--- config.mk ---
export PLATFORM = asap7
export DESIGN_NAME = uart_tx_fifo
export DESIGN_NICKNAME = d
export VERILOG_FILES = /design/src/rtl/uart_tx_fifo.sv
export SDC_FILE = /design/constraint.sdc
export NUM_CORES = 1
export LEC_CHECK = 0
export BUFFER_PORTS_ARGS = -buffer_cell BUFx2_ASAP7_75t_R
export CELL_PAD_IN_SITES_DETAIL_PLACEMENT = 0
export CELL_PAD_IN_SITES_GLOBAL_PLACEMENT = 2
export CORE_MARGIN = 2
export CORE_UTILIZATION = 43
export CORNER = TC
export CTS_BUF_LIST = BUFx16f_ASAP7_75t_R
export DETAILED_ROUTE_END_ITERATION = 10
export PLACE_DENSITY_LB_ADDON = 0.1
export SLEW_MARGIN = 15
export SYNTH_ARGS = -nofsm -noshare
export SYNTH_HDL_FRONTEND = slang
export SYNTH_SLANG_ARGS = --single-unit
export TNS_END_PERCENT = 30
--- constraint.sdc ---
# times in ps, capacitances in fF
create_clock -name clk -period 740 [get_ports clk]
set_input_delay 74 -clock clk [delete_from_list [all_inputs] [get_ports clk]]
set_output_delay 74 -clock clk [all_outputs]
set_load 0.5 [all_outputs]
--- src/rtl/uart_tx_fifo.sv ---
// Buffered 8N1 UART transmitter: a FIFO_DEPTH-byte queue drains into a
// start/data/stop serializer that chains frames with no idle gap.
module uart_tx_fifo #(
    parameter int CLKS_PER_BIT = 87,
    parameter int FIFO_DEPTH   = 8
) (
    input  logic       clk,
    input  logic       rst,
    input  logic [7:0] tx_data,
    input  logic       tx_valid,
    output logic       tx_ready,
    output logic       data_out_TX,
    output logic       tx_busy,
    output logic       tx_done
);

    localparam int CNT_W = $clog2(CLKS_PER_BIT);
    localparam int PTR_W = $clog2(FIFO_DEPTH);
    localparam int OCC_W = $clog2(FIFO_DEPTH + 1);
    localparam logic [CNT_W-1:0] BIT_LAST = CNT_W'(CLKS_PER_BIT - 1);
    localparam logic [OCC_W-1:0] OCC_FULL = OCC_W'(FIFO_DEPTH);

    typedef enum logic [1:0] {S_IDLE, S_START, S_DATA, S_STOP} state_t;

    state_t           r_state;
    state_t           w_state_next;
    logic [7:0]       r_mem [FIFO_DEPTH];
    logic [PTR_W-1:0] r_wr_ptr;
    logic [PTR_W-1:0] r_rd_ptr;
    logic [OCC_W-1:0] r_count;
    logic [CNT_W-1:0] r_baud_cnt;
    logic [2:0]       r_bit_idx;
    logic [7:0]       r_shift;
    logic             r_line;
    logic             r_done;

    logic w_push;
    logic w_pop;
    logic w_fifo_empty;
    logic w_bit_end;
    logic w_line_next;
    logic w_done_next;

    assign tx_ready     = (r_count != OCC_FULL);
    assign w_push       = tx_valid & tx_ready;
    assign w_fifo_empty = (r_count == '0);
    assign w_bit_end    = (r_baud_cnt == BIT_LAST);

    assign data_out_TX = r_line;
    assign tx_busy     = (r_state != S_IDLE);
    assign tx_done     = r_done;

    always_comb begin
        w_state_next = r_state;
        w_line_next  = r_line;
        w_done_next  = 1'b0;
        w_pop        = 1'b0;
        case (r_state)
            S_IDLE: begin
                if (!w_fifo_empty) begin
                    w_pop        = 1'b1;
                    w_state_next = S_START;
                    w_line_next  = 1'b0;
                end
            end
            S_START: begin
                if (w_bit_end) begin
                    w_state_next = S_DATA;
                    w_line_next  = r_shift[0];
                end
            end
            S_DATA: begin
                if (w_bit_end) begin
                    if (r_bit_idx == 3'd7) begin
                        w_state_next = S_STOP;
                        w_line_next  = 1'b1;
                    end else begin
                        w_line_next = r_shift[1];
                    end
                end
            end
            S_STOP: begin
                if (w_bit_end) begin
                    w_done_next = 1'b1;
                    // Chain straight into the next start bit when bytes are waiting.
                    if (!w_fifo_empty) begin
                        w_pop        = 1'b1;
                        w_state_next = S_START;
                        w_line_next  = 1'b0;
                    end else begin
                        w_state_next = S_IDLE;
                        w_line_next  = 1'b1;
                    end
                end
            end
            default: w_state_next = S_IDLE;
        endcase
    end

    // Storage array is left unreset so it maps onto block RAM.
    always_ff @(posedge clk) begin
        if (w_push && !rst) begin
            r_mem[r_wr_ptr] <= tx_data;
        end
    end

    always_ff @(posedge clk) begin
        if (rst) begin
            r_state    <= S_IDLE;
            r_line     <= 1'b1;
            r_done     <= 1'b0;
            r_wr_ptr   <= '0;
            r_rd_ptr   <= '0;
            r_count    <= '0;
            r_baud_cnt <= '0;
            r_bit_idx  <= '0;
            r_shift    <= '0;
        end else begin
            r_state <= w_state_next;
            r_line  <= w_line_next;
            r_done  <= w_done_next;

            if (w_push) begin
                r_wr_ptr <= r_wr_ptr + 1'b1;
            end
            if (w_pop) begin
                r_rd_ptr <= r_rd_ptr + 1'b1;
                r_shift  <= r_mem[r_rd_ptr];
            end else if (r_state == S_DATA && w_bit_end) begin
                r_shift <= {1'b0, r_shift[7:1]};
            end

            case ({w_push, w_pop})
                2'b10:   r_count <= r_count + 1'b1;
                2'b01:   r_count <= r_count - 1'b1;
                default: r_count <= r_count;
            endcase

            if (r_state == S_IDLE) begin
                r_baud_cnt <= '0;
            end else if (w_bit_end) begin
                r_baud_cnt <= '0;
            end else begin
                r_baud_cnt <= r_baud_cnt + 1'b1;
            end

            if (r_state == S_DATA && w_bit_end) begin
                r_bit_idx <= r_bit_idx + 1'b1;
            end
        end
    end

endmodule

# Word-level counts from Yosys, hierarchy flattened
# Memory sizes are Yosys's and may differ from the RTL's. A register that Yosys moved wholly into a read port is not among the register bits.
# Index checks and enable logic that the tools add are counted.
# classes
add_sub_neg	6
n_eq_ne	13
n_mux	25
bitwise	2
n_reduce_logical	12
# ops
operator	n
$mux W8	2
$mux W1	12
$mux W2	5
$ne A2 B2 Y1 const B	5
$add A3 B1 Y3 const B	3
$pmux W2 S4	1
$pmux W4 S2	1
$add A7 B1 Y7 const B	1
$eq A7 B7 Y1 const B	1
$eq A2 B2 Y1 const B	3
$mux W3	2
$reduce_bool A2 Y1	3
$reduce_and A5 Y1	1
$add A4 B1 Y4 const B	1
$eq A2 B1 Y1 const B	2
$logic_not A4 Y1	1
$ne A4 B4 Y1 const B	1
$pmux W1 S4	1
$reduce_and A4 Y1	1
$sub A4 B1 Y4 const B	1
$eq A3 B3 Y1 const B	1
$reduce_or A3 Y1	1
$logic_and A1 B1 Y1	2
$logic_not A2 Y1	1
5 further kinds	5
# totals
register_bits	32
ramBits	64
inputBits	11
out_inout_bits	4
wordCells	68
mem_count	1
# mem_list
memory	words	word_bits	read_ports	rd_ports_with_merged_regs	write_ports	line	text
r_mem	8	8	1	1	1	27	logic [7:0] r_mem [FIFO_DEPTH];

# Longest topological paths before layout
# Gate-level depths: netlist of run 1.
# logic_depth
word_depth	6
ltp_mapped	10
mapped_depth_nobuf	9

# Worst setup path after synthesis of run 1
# No wires, ideal clock.
# synth_timing
kind	reg2reg
start	register r_state[0]
end	register r_count[2]
setup_time_ps	20.5
arrival_time_ps	288.4
required_ps	719.5
slack_ps	431.1
stages_incl_launch_ff	11
n_path_buf	1
period_less_slack_ps	308.9
cell_sequence	DFFHQNx1 > BUFx3 > INVx1 > AND3x1 > AO31x2 > AND3x1 > FAx1 > INVx1 > OR4x1 > AO22x1 > NAND2x1
# synth_between
elab_chain_len	4
word_cells_on_any_way	7
classes_between	eq/ne (3); mux (2); reduce/logical (2)
# synth_rtl
element	line	text
start, declared	25	state_t r_state;
start signal, assigned	119	r_state <= w_state_next;
$eq A2 B2 Y1 or $logic_not A2 Y1 (tied branches)	58	case (r_state)
$pmux W1 S2 *	58	
$eq A2 B1 Y1 or $eq A2 B2 Y1 (tied branches)	133	case ({w_push, w_pop})
$pmux W4 S2 or $reduce_bool A2 Y1 (tied branches)	-	
end signal, assigned	134	2'b10: r_count <= r_count + 1'b1;
end signal, assigned	135	2'b01: r_count <= r_count - 1'b1;
end signal, assigned	136	default: r_count <= r_count;
end, declared	30	logic [OCC_W-1:0] r_count;
# Every way passes the cells marked *; elsewhere a longest branch is shown, timed or not.
# A chain may end at the register's enable or synchronous reset.

# Worst setup path in the final report of run 1
# layout_timing
start	input port rst
end	memory r_mem[5][2]
# layout_between
elab_chain_len	4
# layout_rtl
element	line	text
start, declared	8	input logic rst,
$logic_not A1 Y1	102	if (w_push && !rst) begin
$logic_and A1 B1 Y1	102	
$mux W1	102	
$mux W1 (implied by the code)	103	r_mem[r_wr_ptr] <= tx_data;
end, declared	27	
# Every way passes these cells.

==> results.toml, run 1 <==
[yosys]
syn-num-nets = 558
synth_cells = 546
yosysWarnings = 1
yosys_register_bits = 99
netlist_area_um2 = 70.4
synth_cell_types = 35
ys_seq_area_share_pct = 41.0
synth-async-reset-ratio_pct = 0
synthFlopType = "DFFHQNx1"
avgSynthCellArea_um2 = 0.129

[global_route]
grt_pass1_vias = 4179
grt_max_degree = 52
grt_pass1_wl_um = 2110
grt_overflow = 0
grt_usage_pct = 5.83

[placement]
post-dp-hpwl_um = 884
place_area_um2 = 70.7
numPortBuffers = 14
post-place-ws_ps = 318
gp_congestion = 0.546

[flow_run]
drv_cap = 0

[worst_setup_path]
cp_data_arrival_time_ps = 415
reg2reg_slack_ps = 374
r2r_cells = 4
r2r-end = "r_shift[5]"
end_kind = "flop"
cp_max_fo = 26
startpoint_type = "primary input"
cp.required_ps = 780
critPathKind = "in2reg"

[clocking]
cts_setup_buffers = 0
ctsResizeCount = 0
clk_latency_ps = 49
cts_tree = "built"
cts_buffers = 9
cts_root_buf = "BUFx16f"
clk_pin_slew_worst_paths_ps = 12
cts.sinks = 99
ctsHoldBuffers = 0
h-tree-depth = 3
cts_max_path_buffers = 2

[timing]
finalSetupViolations = 0
timing.hold.ws_ps = 55.7
grt_setup_unrepaired = "false"
fin_skew_ps = 3.71
period_minus_slack_ps = 375
fin_crit_sh_pct = 50.7
max_slew_margin_pct = 28.2
fin_ws_ps = 365
final_max_slew_viol_count = 0
finalHoldViolCount = 0
max_freq_ghz = 2.67
worstMarginPinSlew_ps = 230
setup_tns_ps = 0

[pwr]
power_density_nw_per_um2 = 7990
ir_drop_uv = 2140
p_leak_nw = 63.4
power_frac_clock_pct = 25.3
internal-power_w = 0.000408
power_switching_share_pct = 31.0
p_comb_share_pct = 30.5
power_frac_seq_pct = 44.2
p_switching_w = 0.000183

[drt]
drtPass1Iterations = 4
viasPerCell = 7.13
avgRoutedWirePerCell_um = 2.09
vias = 4500
drc_errors = 0
totalWireLength_um = 1320
drtIter0Drc = 83
antenna_left = 0

[min_path]
hp-start = "rst"
min_to = "r_state[1]"
min_path_type = "in2reg"
whs_path_depth = 2

[floorplanning]
core_region_area_um2 = 158
die_height_um = 16.8
rows = 46
fp.dieArea_um2 = 282
initial_core_util_pct = 44.5
die_width_um = 16.8
ios = 15

[status]
status = "completed"

[layout]
diodes = 0
register_area_um2 = 28.9
nFillCells = 834
design_area_um2 = 74.0
drive_above_1_share_pct = 25.6
nets = 546
multi_input_area_um2 = 35.7
syn_to_final_growth_pct = 5.09
## power by group through the flow
stage / Combinational (W) / Sequential (W) / Clock [W]
2_1_floorplan: 0.000177 / 0.000249 / 0
3_3_place_gp: 0.000180 / 0.000266 / 0
3_5_place_dp: 0.000180 / 0.000266 / 0
4_1_cts: 0.000181 / 0.000262 / 0.000152
5_1_grt: 0.000190 / 0.000265 / 0.000156
6_report: 0.000180 / 0.000261 / 0.000149
## through the flow
stage               cells  util, %  power [W]
CTS                   631     46.8   0.000594
global placement      615     44.6   0.000446
detailed placement    615     44.6   0.000446
floorplan             546        -   0.000426
global route          631     46.8   0.000611
finish                631     46.8   0.000591
## cells by family after synthesis
kind of cell / Yosys count / share of synthesized area, %
simple gates: 192 / 24.9
compound gates: 158 / 24.2
flops: 99 / 41.0
buf+inv: 90 / 8.28
xor+xnor: 6 / 1.37
fa+ha+maj: 1 / 0.290
## cells in the mapped netlist, types with 6 or more instances
cell type,n,area share [%]
DFFHQNx1,99,41
AOI21x1,8,1.3
BUFx3,7,0.87
AO32x1,8,1.3
OA211x2,32,5.3
BUFx2,19,2.0
AND4x1,15,2.2
AO21x1,50,6.2
BUFx6f,7,1.4
OR3x1,19,2.4
AND3x1,12,1.5
OA21x2,34,4.9
AND2x2,23,2.9
OAI21x1,15,2.5
OR2x2,6,0.75
NAND2x1,57,7.1
INVx1,51,3.2
NOR2x1,45,5.6
## state kept, by name, indices dropped and copies added (netlist names), named ones only
name / cells
data_out_TX: 1
r_baud_cnt: 7
r_bit_idx: 3
r_count: 4
r_mem: 64
r_rd_ptr: 3
r_shift: 8
r_state: 2
r_wr_ptr: 3
tx_done: 1
## per-layer routing
layer,vias to the layer above,track usage [%],wire length [um]
M4,15,1.84,63
M2,2523,13.2,575
M5,0,1.19,22
M7,-,0,0
M6,0,0,0
M3,121,11.9,657
M1,1841,-,-
## worst max-delay path by stage
stage          startpoint           to  slack, ps  cells after the start
2_1_floorplan  r_state[0]   r_count[2]        431                     10
3_3_place_gp          rst  r_mem[5][0]        324                      6
3_5_place_dp          rst  r_mem[5][6]        318                      6
4_1_cts              flop   r_shift[1]        366                      4
5_1_grt               rst  r_mem[5][0]        350                      6
6_report              rst  r_mem[5][2]        365                      6
## cells in the final DEF, fill, tap and decap left out, drive strengths merged, types with 2 or more instances in the layout
| cell | Yosys | final |
|---|---|---|
| AND2 | 23 | 23 |
| AND3 | 13 | 13 |
| AND4 | 15 | 15 |
| AND5 | 2 | 2 |
| AO21 | 50 | 50 |
| AO22 | 2 | 2 |
| AO221 | 4 | 4 |
| AO32 | 8 | 8 |
| AOI21 | 8 | 8 |
| BUF | 37 | 23 |
| DFFHQN | 99 | 99 |
| INV | 53 | 60 |
| NAND2 | 57 | 57 |
| NOR2 | 45 | 45 |
| OA21 | 34 | 34 |
| OA211 | 32 | 32 |
| OA31 | 2 | 2 |
| OAI21 | 15 | 15 |
| OR2 | 6 | 6 |
| OR3 | 19 | 19 |
| OR4 | 6 | 6 |
| OR5 | 5 | 5 |
| XNOR2 | 2 | 2 |
| XOR2 | 4 | 4 |
## area by class of cell
cell class	count	area share (%)
Clock buffer	9	3.90
Sequential cell	99	39.0
Timing Repair Buffer	14	1.38
Inverter	53	3.17
Tap cell	92	3.62
Clock inverter	7	0.630
Multi-Input combinational cell	357	48.3
## critical path, stage by stage
cell and delay (ps):
BUFx2 33, INVx1 95, OA211x2 57, AND4x1 92
NOR2x1 27, AO21x1 26
No activity file was read; power rests on OpenSTA's default activity.
==> run 2, diff against run 1 <==
--- a/config.mk
+++ b/config.mk
@@ -9,7 +9,7 @@
 export CELL_PAD_IN_SITES_DETAIL_PLACEMENT = 0
 export CELL_PAD_IN_SITES_GLOBAL_PLACEMENT = 2
 export CORE_MARGIN = 2
-export CORE_UTILIZATION = 43
+export CORE_UTILIZATION = 38
 export CORNER = TC
 export CTS_BUF_LIST = BUFx16f_ASAP7_75t_R
 export DETAILED_ROUTE_END_ITERATION = 10
==> constraint.sdc (replaced) <==
# times in ps, capacitances in fF
create_clock -name clk -period 344 [get_ports clk]
set_input_delay 34.4 -clock clk [delete_from_list [all_inputs] [get_ports clk]]
set_output_delay 34.4 -clock clk [all_outputs]
set_load 0.5 [all_outputs]
==> results.toml, run 2 (synthesized netlist as in run 1, its figures left out) <==
[status]
status = "completed"

[timing]
max_freq_ghz = 3.15
max_slew_margin_pct = 43.2
final_max_slew_viol_count = 0
worstMarginPinSlew_ps = 182
finalSetupViolations = 0
fin_skew_ps = 4.22
finalHoldViolCount = 0
fin_crit_sh_pct = 92.3
grt_setup_unrepaired = "false"
setup_tns_ps = 0
period_minus_slack_ps = 318

[drt]
dr_wl_m4_um = 60
wl_m3_um = 657
viasPerCell = 6.87
totalWireLength_um = 1370
avgRoutedWirePerCell_um = 2.07
vias = 4540
drtPass1Iterations = 3
drtIter0Drc = 69
drc_errors = 0
antenna_left = 0
m2_length_um = 625

[pwr]
ir_drop_uv = 4260
p_leak_nw = 68.4
power_density_nw_per_um2 = 17200
fin_total_pwr_w = 0.00132

[layout]
largest_reg_flops = 64
register_area_um2 = 28.9
design_area_um2 = 76.7
diodes = 0
reg.largest.list = "r_mem (64), r_shift (8), r_baud_cnt (7)"
fin_util_pct = 42.8
drive_above_1_share_pct = 28.8
nFillCells = 898
nets = 570
final_cell_mix = "DFFHQNx1, NAND2x1, INVx1"
syn_to_final_growth_pct = 8.96
multi_input_area_um2 = 35.7
final_common_cell = "DFFHQNx1"
largest_register = "r_mem"

[worst_setup_path]
startpoint_type = "flop"
r2r_cells = 9
worst_path_max_delay_cell = "DFFHQNx1"
end_kind = "flop"
cp_max_fo = 6
reg2reg_slack_ps = 26
crit_top_cell = "AND3x1"
worstPathCellList = "NOR2x1 > AND3x1 > AO31x2 > AND3x1 > FAx1 > INVx1 > OR4x1 > AO22x1 > NAND2x1"
cp-startpoint = "r_baud_cnt[6]"
critPathMaxStageDelay_ps = 61
r2r_start = "r_baud_cnt[6]"
critPathKind = "reg2reg"
crit_path_end = "r_count[2]"
r2r-end = "r_count[2]"
cp.required_ps = 379
cp_data_arrival_time_ps = 352

[clocking]
cts_max_path_buffers = 2
cts_buffers = 9
ctsResizeCount = 0
ctsHoldBuffers = 0
h-tree-depth = 3
clk_pin_slew_worst_paths_ps = 14
cts_setup_buffers = 0
clk_latency_ps = 50
cts_tree = "built"
cts.sinks = 99
cts_root_buf = "BUFx16f"

[floorplanning]
die_height_um = 17.6
fp.dieArea_um2 = 310
die_width_um = 17.6
initial_core_util_pct = 39.3
ios = 15
rows = 49
core_region_area_um2 = 179

[placement]
numPortBuffers = 14
place_area_um2 = 72.9
gp_congestion = 0.543
post-dp-hpwl_um = 922

[global_route]
grt_max_degree = 26
grt_pass1_vias = 4136
grt_usage_pct = 5.51
grt_pass1_wl_um = 2150
grt_overflow = 0

[min_path]
min_path_type = "in2reg"

[flow_run]
drv_cap = 0
-- run 2: changes by cell type in the layout (fill, tap and decap cells not counted) --
cell,before,now
INVx3,2,1
BUFx16f,9,11
BUFx3,0,24
INVx6,1,0
-- run 2: per-stage QoR --
stage          hold slack, ps  instances  setup slack (ps)
2_1_floorplan            42.6        546              35.1
3_3_place_gp             65.5        645              29.8
3_5_place_dp             65.3        645              22.5
4_1_cts                  16.9        661              25.1
5_1_grt                  19.7        661              14.4
6_report                 18.2        661              26.3
-- run 2: layout make-up --
class	instances	share of cell area, %
repair buffers	38	4.07
clock inverters	5	0.361
inverters	53	3.06
well taps	98	3.72
multi-input cells	357	46.6
flip-flops and latches	99	37.6
clock buffers	11	4.60
-- run 2: worst min-delay path by stage --
stage	startpoint	to	slack (ps)	cells after the start
floorplan	tx_data[5]	r_mem[0][5]	43	1
global placement	r_mem[2][1]	r_mem[2][1]	65	2
detailed placement	r_mem[2][4]	r_mem[2][4]	65	2
CTS	tx_data[2]	r_mem[4][2]	17	2
global route	rst	r_state[1]	20	2
finish	tx_data[5]	r_mem[7][5]	18	2
-- run 2: critical path, delay by kind of cell (launching register included) --
family                   cells  cell delay [ps]
AO/OA/AOI/OAI                2               57
buffers and inverters        1               24
AND/OR/NAND/NOR              5              123
adder cells (fa/ha/maj)      1               37
flip-flops                   1               61
-- run 2: metal layers --
metal,up-vias,share of wire [%],global-route usage (%)
M2,2498,46,13.2
M1,1889,-,-
M7,-,0,0
M6,0,0,0
M5,0,1.8,1.56
M4,15,4.4,1.12
M3,138,48,10.8
-- run 2: report_power, final --
| group | switching (W) | internal (W) |
|---|---|---|
| combinational | 0.000200 | 0.000227 |
| sequential | 0.0000612 | 0.000473 |
| clock | 0.000136 | 0.000222 |
| total | 0.000398 | 0.000922 |
==> run 3, diff against run 2 <==
--- a/config.mk
+++ b/config.mk
@@ -9,11 +9,12 @@
 export CELL_PAD_IN_SITES_DETAIL_PLACEMENT = 0
 export CELL_PAD_IN_SITES_GLOBAL_PLACEMENT = 2
 export CORE_MARGIN = 2
-export CORE_UTILIZATION = 38
+export CORE_UTILIZATION = 43
 export CORNER = TC
 export CTS_BUF_LIST = BUFx16f_ASAP7_75t_R
 export DETAILED_ROUTE_END_ITERATION = 10
 export PLACE_DENSITY_LB_ADDON = 0.1
+export RECOVER_POWER = 25
 export SLEW_MARGIN = 15
 export SYNTH_ARGS = -nofsm -noshare
 export SYNTH_HDL_FRONTEND = slang
==> constraint.sdc (replaced) <==
# times in ps, capacitances in fF
create_clock -name clk -period 400 [get_ports clk]
set_input_delay 40 -clock clk [delete_from_list [all_inputs] [get_ports clk]]
set_output_delay 40 -clock clk [all_outputs]
set_load 0.5 [all_outputs]
==> results.toml, run 3 (synthesized netlist as in run 1, its figures left out) <==
[status]
status = "completed"

[layout]
final_cell_mix = "DFFHQNx1, NAND2x1, INVx1"
nets = 557
nFillCells = 807
largest_reg_flops = 64
final_common_cell = "DFFHQNx1"
drive_above_1_share_pct = 27.3
register_area_um2 = 28.9
diodes = 0
syn_to_final_growth_pct = 8.40
multi_input_area_um2 = 35.7
largest_register = "r_mem"
reg.largest.list = "r_mem (64), r_shift (8), r_baud_cnt (7)"

[min_path]
hp-start = "rst"
whs_path_depth = 2
min_to = "r_state[1]"
min_path_type = "in2reg"

[global_route]
grt_usage_pct = 5.74
grt_overflow = 0
grt_pass1_vias = 4060
grt_max_degree = 51
grt_pass1_wl_um = 2070

[pwr]
p_comb_share_pct = 30.8
fin_total_pwr_w = 0.00116
power_density_nw_per_um2 = 15200
p_switching_w = 0.000352
internal-power_w = 0.000808
p_leak_nw = 67.1
power_frac_clock_pct = 29.5
ir_drop_uv = 4200
power_switching_share_pct = 30.4
power_frac_seq_pct = 39.8

[timing]
fin_ws_ps = 62.1
setup_tns_ps = 0
grt_setup_unrepaired = "false"
finalHoldViolCount = 0
max_freq_ghz = 2.96
period_minus_slack_ps = 338
finalSetupViolations = 0
fin_skew_ps = 4.44
worstMarginPinSlew_ps = 179
final_max_slew_viol_count = 0
fin_crit_sh_pct = 84.5
max_slew_margin_pct = 44.2
timing.hold.ws_ps = 23.3

[clocking]
cts_setup_buffers = 0
cts_buffers = 9
clk_latency_ps = 50
cts_max_path_buffers = 2
cts.sinks = 99
cts_root_buf = "BUFx16f"
clk_pin_slew_worst_paths_ps = 13
h-tree-depth = 3
ctsHoldBuffers = 0
ctsResizeCount = 0
cts_tree = "built"

[floorplanning]
core_region_area_um2 = 158
fp.dieArea_um2 = 282
die_width_um = 16.8
ios = 15
rows = 46
initial_core_util_pct = 44.5
die_height_um = 16.8

[worst_setup_path]
startpoint_type = "flop"
r2r-end = "r_count[2]"
cp_max_fo = 8
cp_data_arrival_time_ps = 373
end_kind = "flop"
critPathKind = "reg2reg"
r2r_cells = 9
cp.required_ps = 435
reg2reg_slack_ps = 62
r2r_start = "r_state[0]"

[drt]
viasPerCell = 7.06
avgRoutedWirePerCell_um = 2.03
vias = 4534
drc_errors = 0
totalWireLength_um = 1300
drtIter0Drc = 96
drtPass1Iterations = 3
antenna_left = 0

[flow_run]
drv_cap = 0

[placement]
numPortBuffers = 14
post-place-ws_ps = 58.8
gp_congestion = 0.546
post-dp-hpwl_um = 848
[run 3: cell count changes in the layout (fill, tap and decap cells not counted), sizes merged]
cell / previous run / this run
BUF: 49 / 37
CKINVDC: 0 / 2
INV: 58 / 55
[run 3: cell type report]
type	instances	share of cell area, %
clock buffer	12	5.04
clock inverter	4	1.11
inverter	53	3.06
multi-input combinational	357	46.8
sequential	99	37.8
tap	92	3.51
timing repair buffer	25	2.65
[run 3: power by group through the flow]
stage | registers [W] | clock network, W | logic, W
floorplan | 0.000461 | 0 | 0.000327
global placement | 0.000469 | 0 | 0.000355
detailed placement | 0.000470 | 0 | 0.000357
CTS | 0.000462 | 0.000347 | 0.000359
global route | 0.000466 | 0.000356 | 0.000378
finish | 0.000462 | 0.000342 | 0.000357
[run 3: how the worst max path moves through the flow]
stage,start,end,slack (ps),depth (start not counted)
3_3_place_gp,r_state[0],r_count[2],67,9
4_1_cts,r_state[0],r_count[2],62,9
5_1_grt,r_state[0],r_count[2],49,9
2_1_floorplan,r_state[0],r_count[2],91,10
6_report,r_state[0],r_count[2],62,9
3_5_place_dp,r_state[0],r_count[2],59,9
[run 3: metrics by stage]
step | utilization [%] | std cells | area (um^2)
floorplan | - | 546 | 70.4
global route | 48.2 | 642 | 76.4
CTS | 48.3 | 642 | 76.4
finish | 48.2 | 642 | 76.4
detailed placement | 45.3 | 626 | 71.7
global placement | 45.3 | 626 | 71.7
[run 3: per-layer routing]
layer | wire (um) | vias up | track usage [%]
M1 | - | 1863 | -
M2 | 601 | 2508 | 13.6
M3 | 617 | 144 | 11.0
M4 | 59 | 19 | 1.55
M5 | 27 | 0 | 1.57
M6 | 0 | 0 | 0
M7 | 0 | - | 0
[run 3: worst max-delay path, cell delays in order (launching register included)]
cell	delay, ps
DFFHQNx1	75
INVx1	31
AND3x1	28
AO31x2	30
AND3x1	24
FAx1	36
INVx1	23
OR4x1	38
AO22x1	28
NAND2x1	11
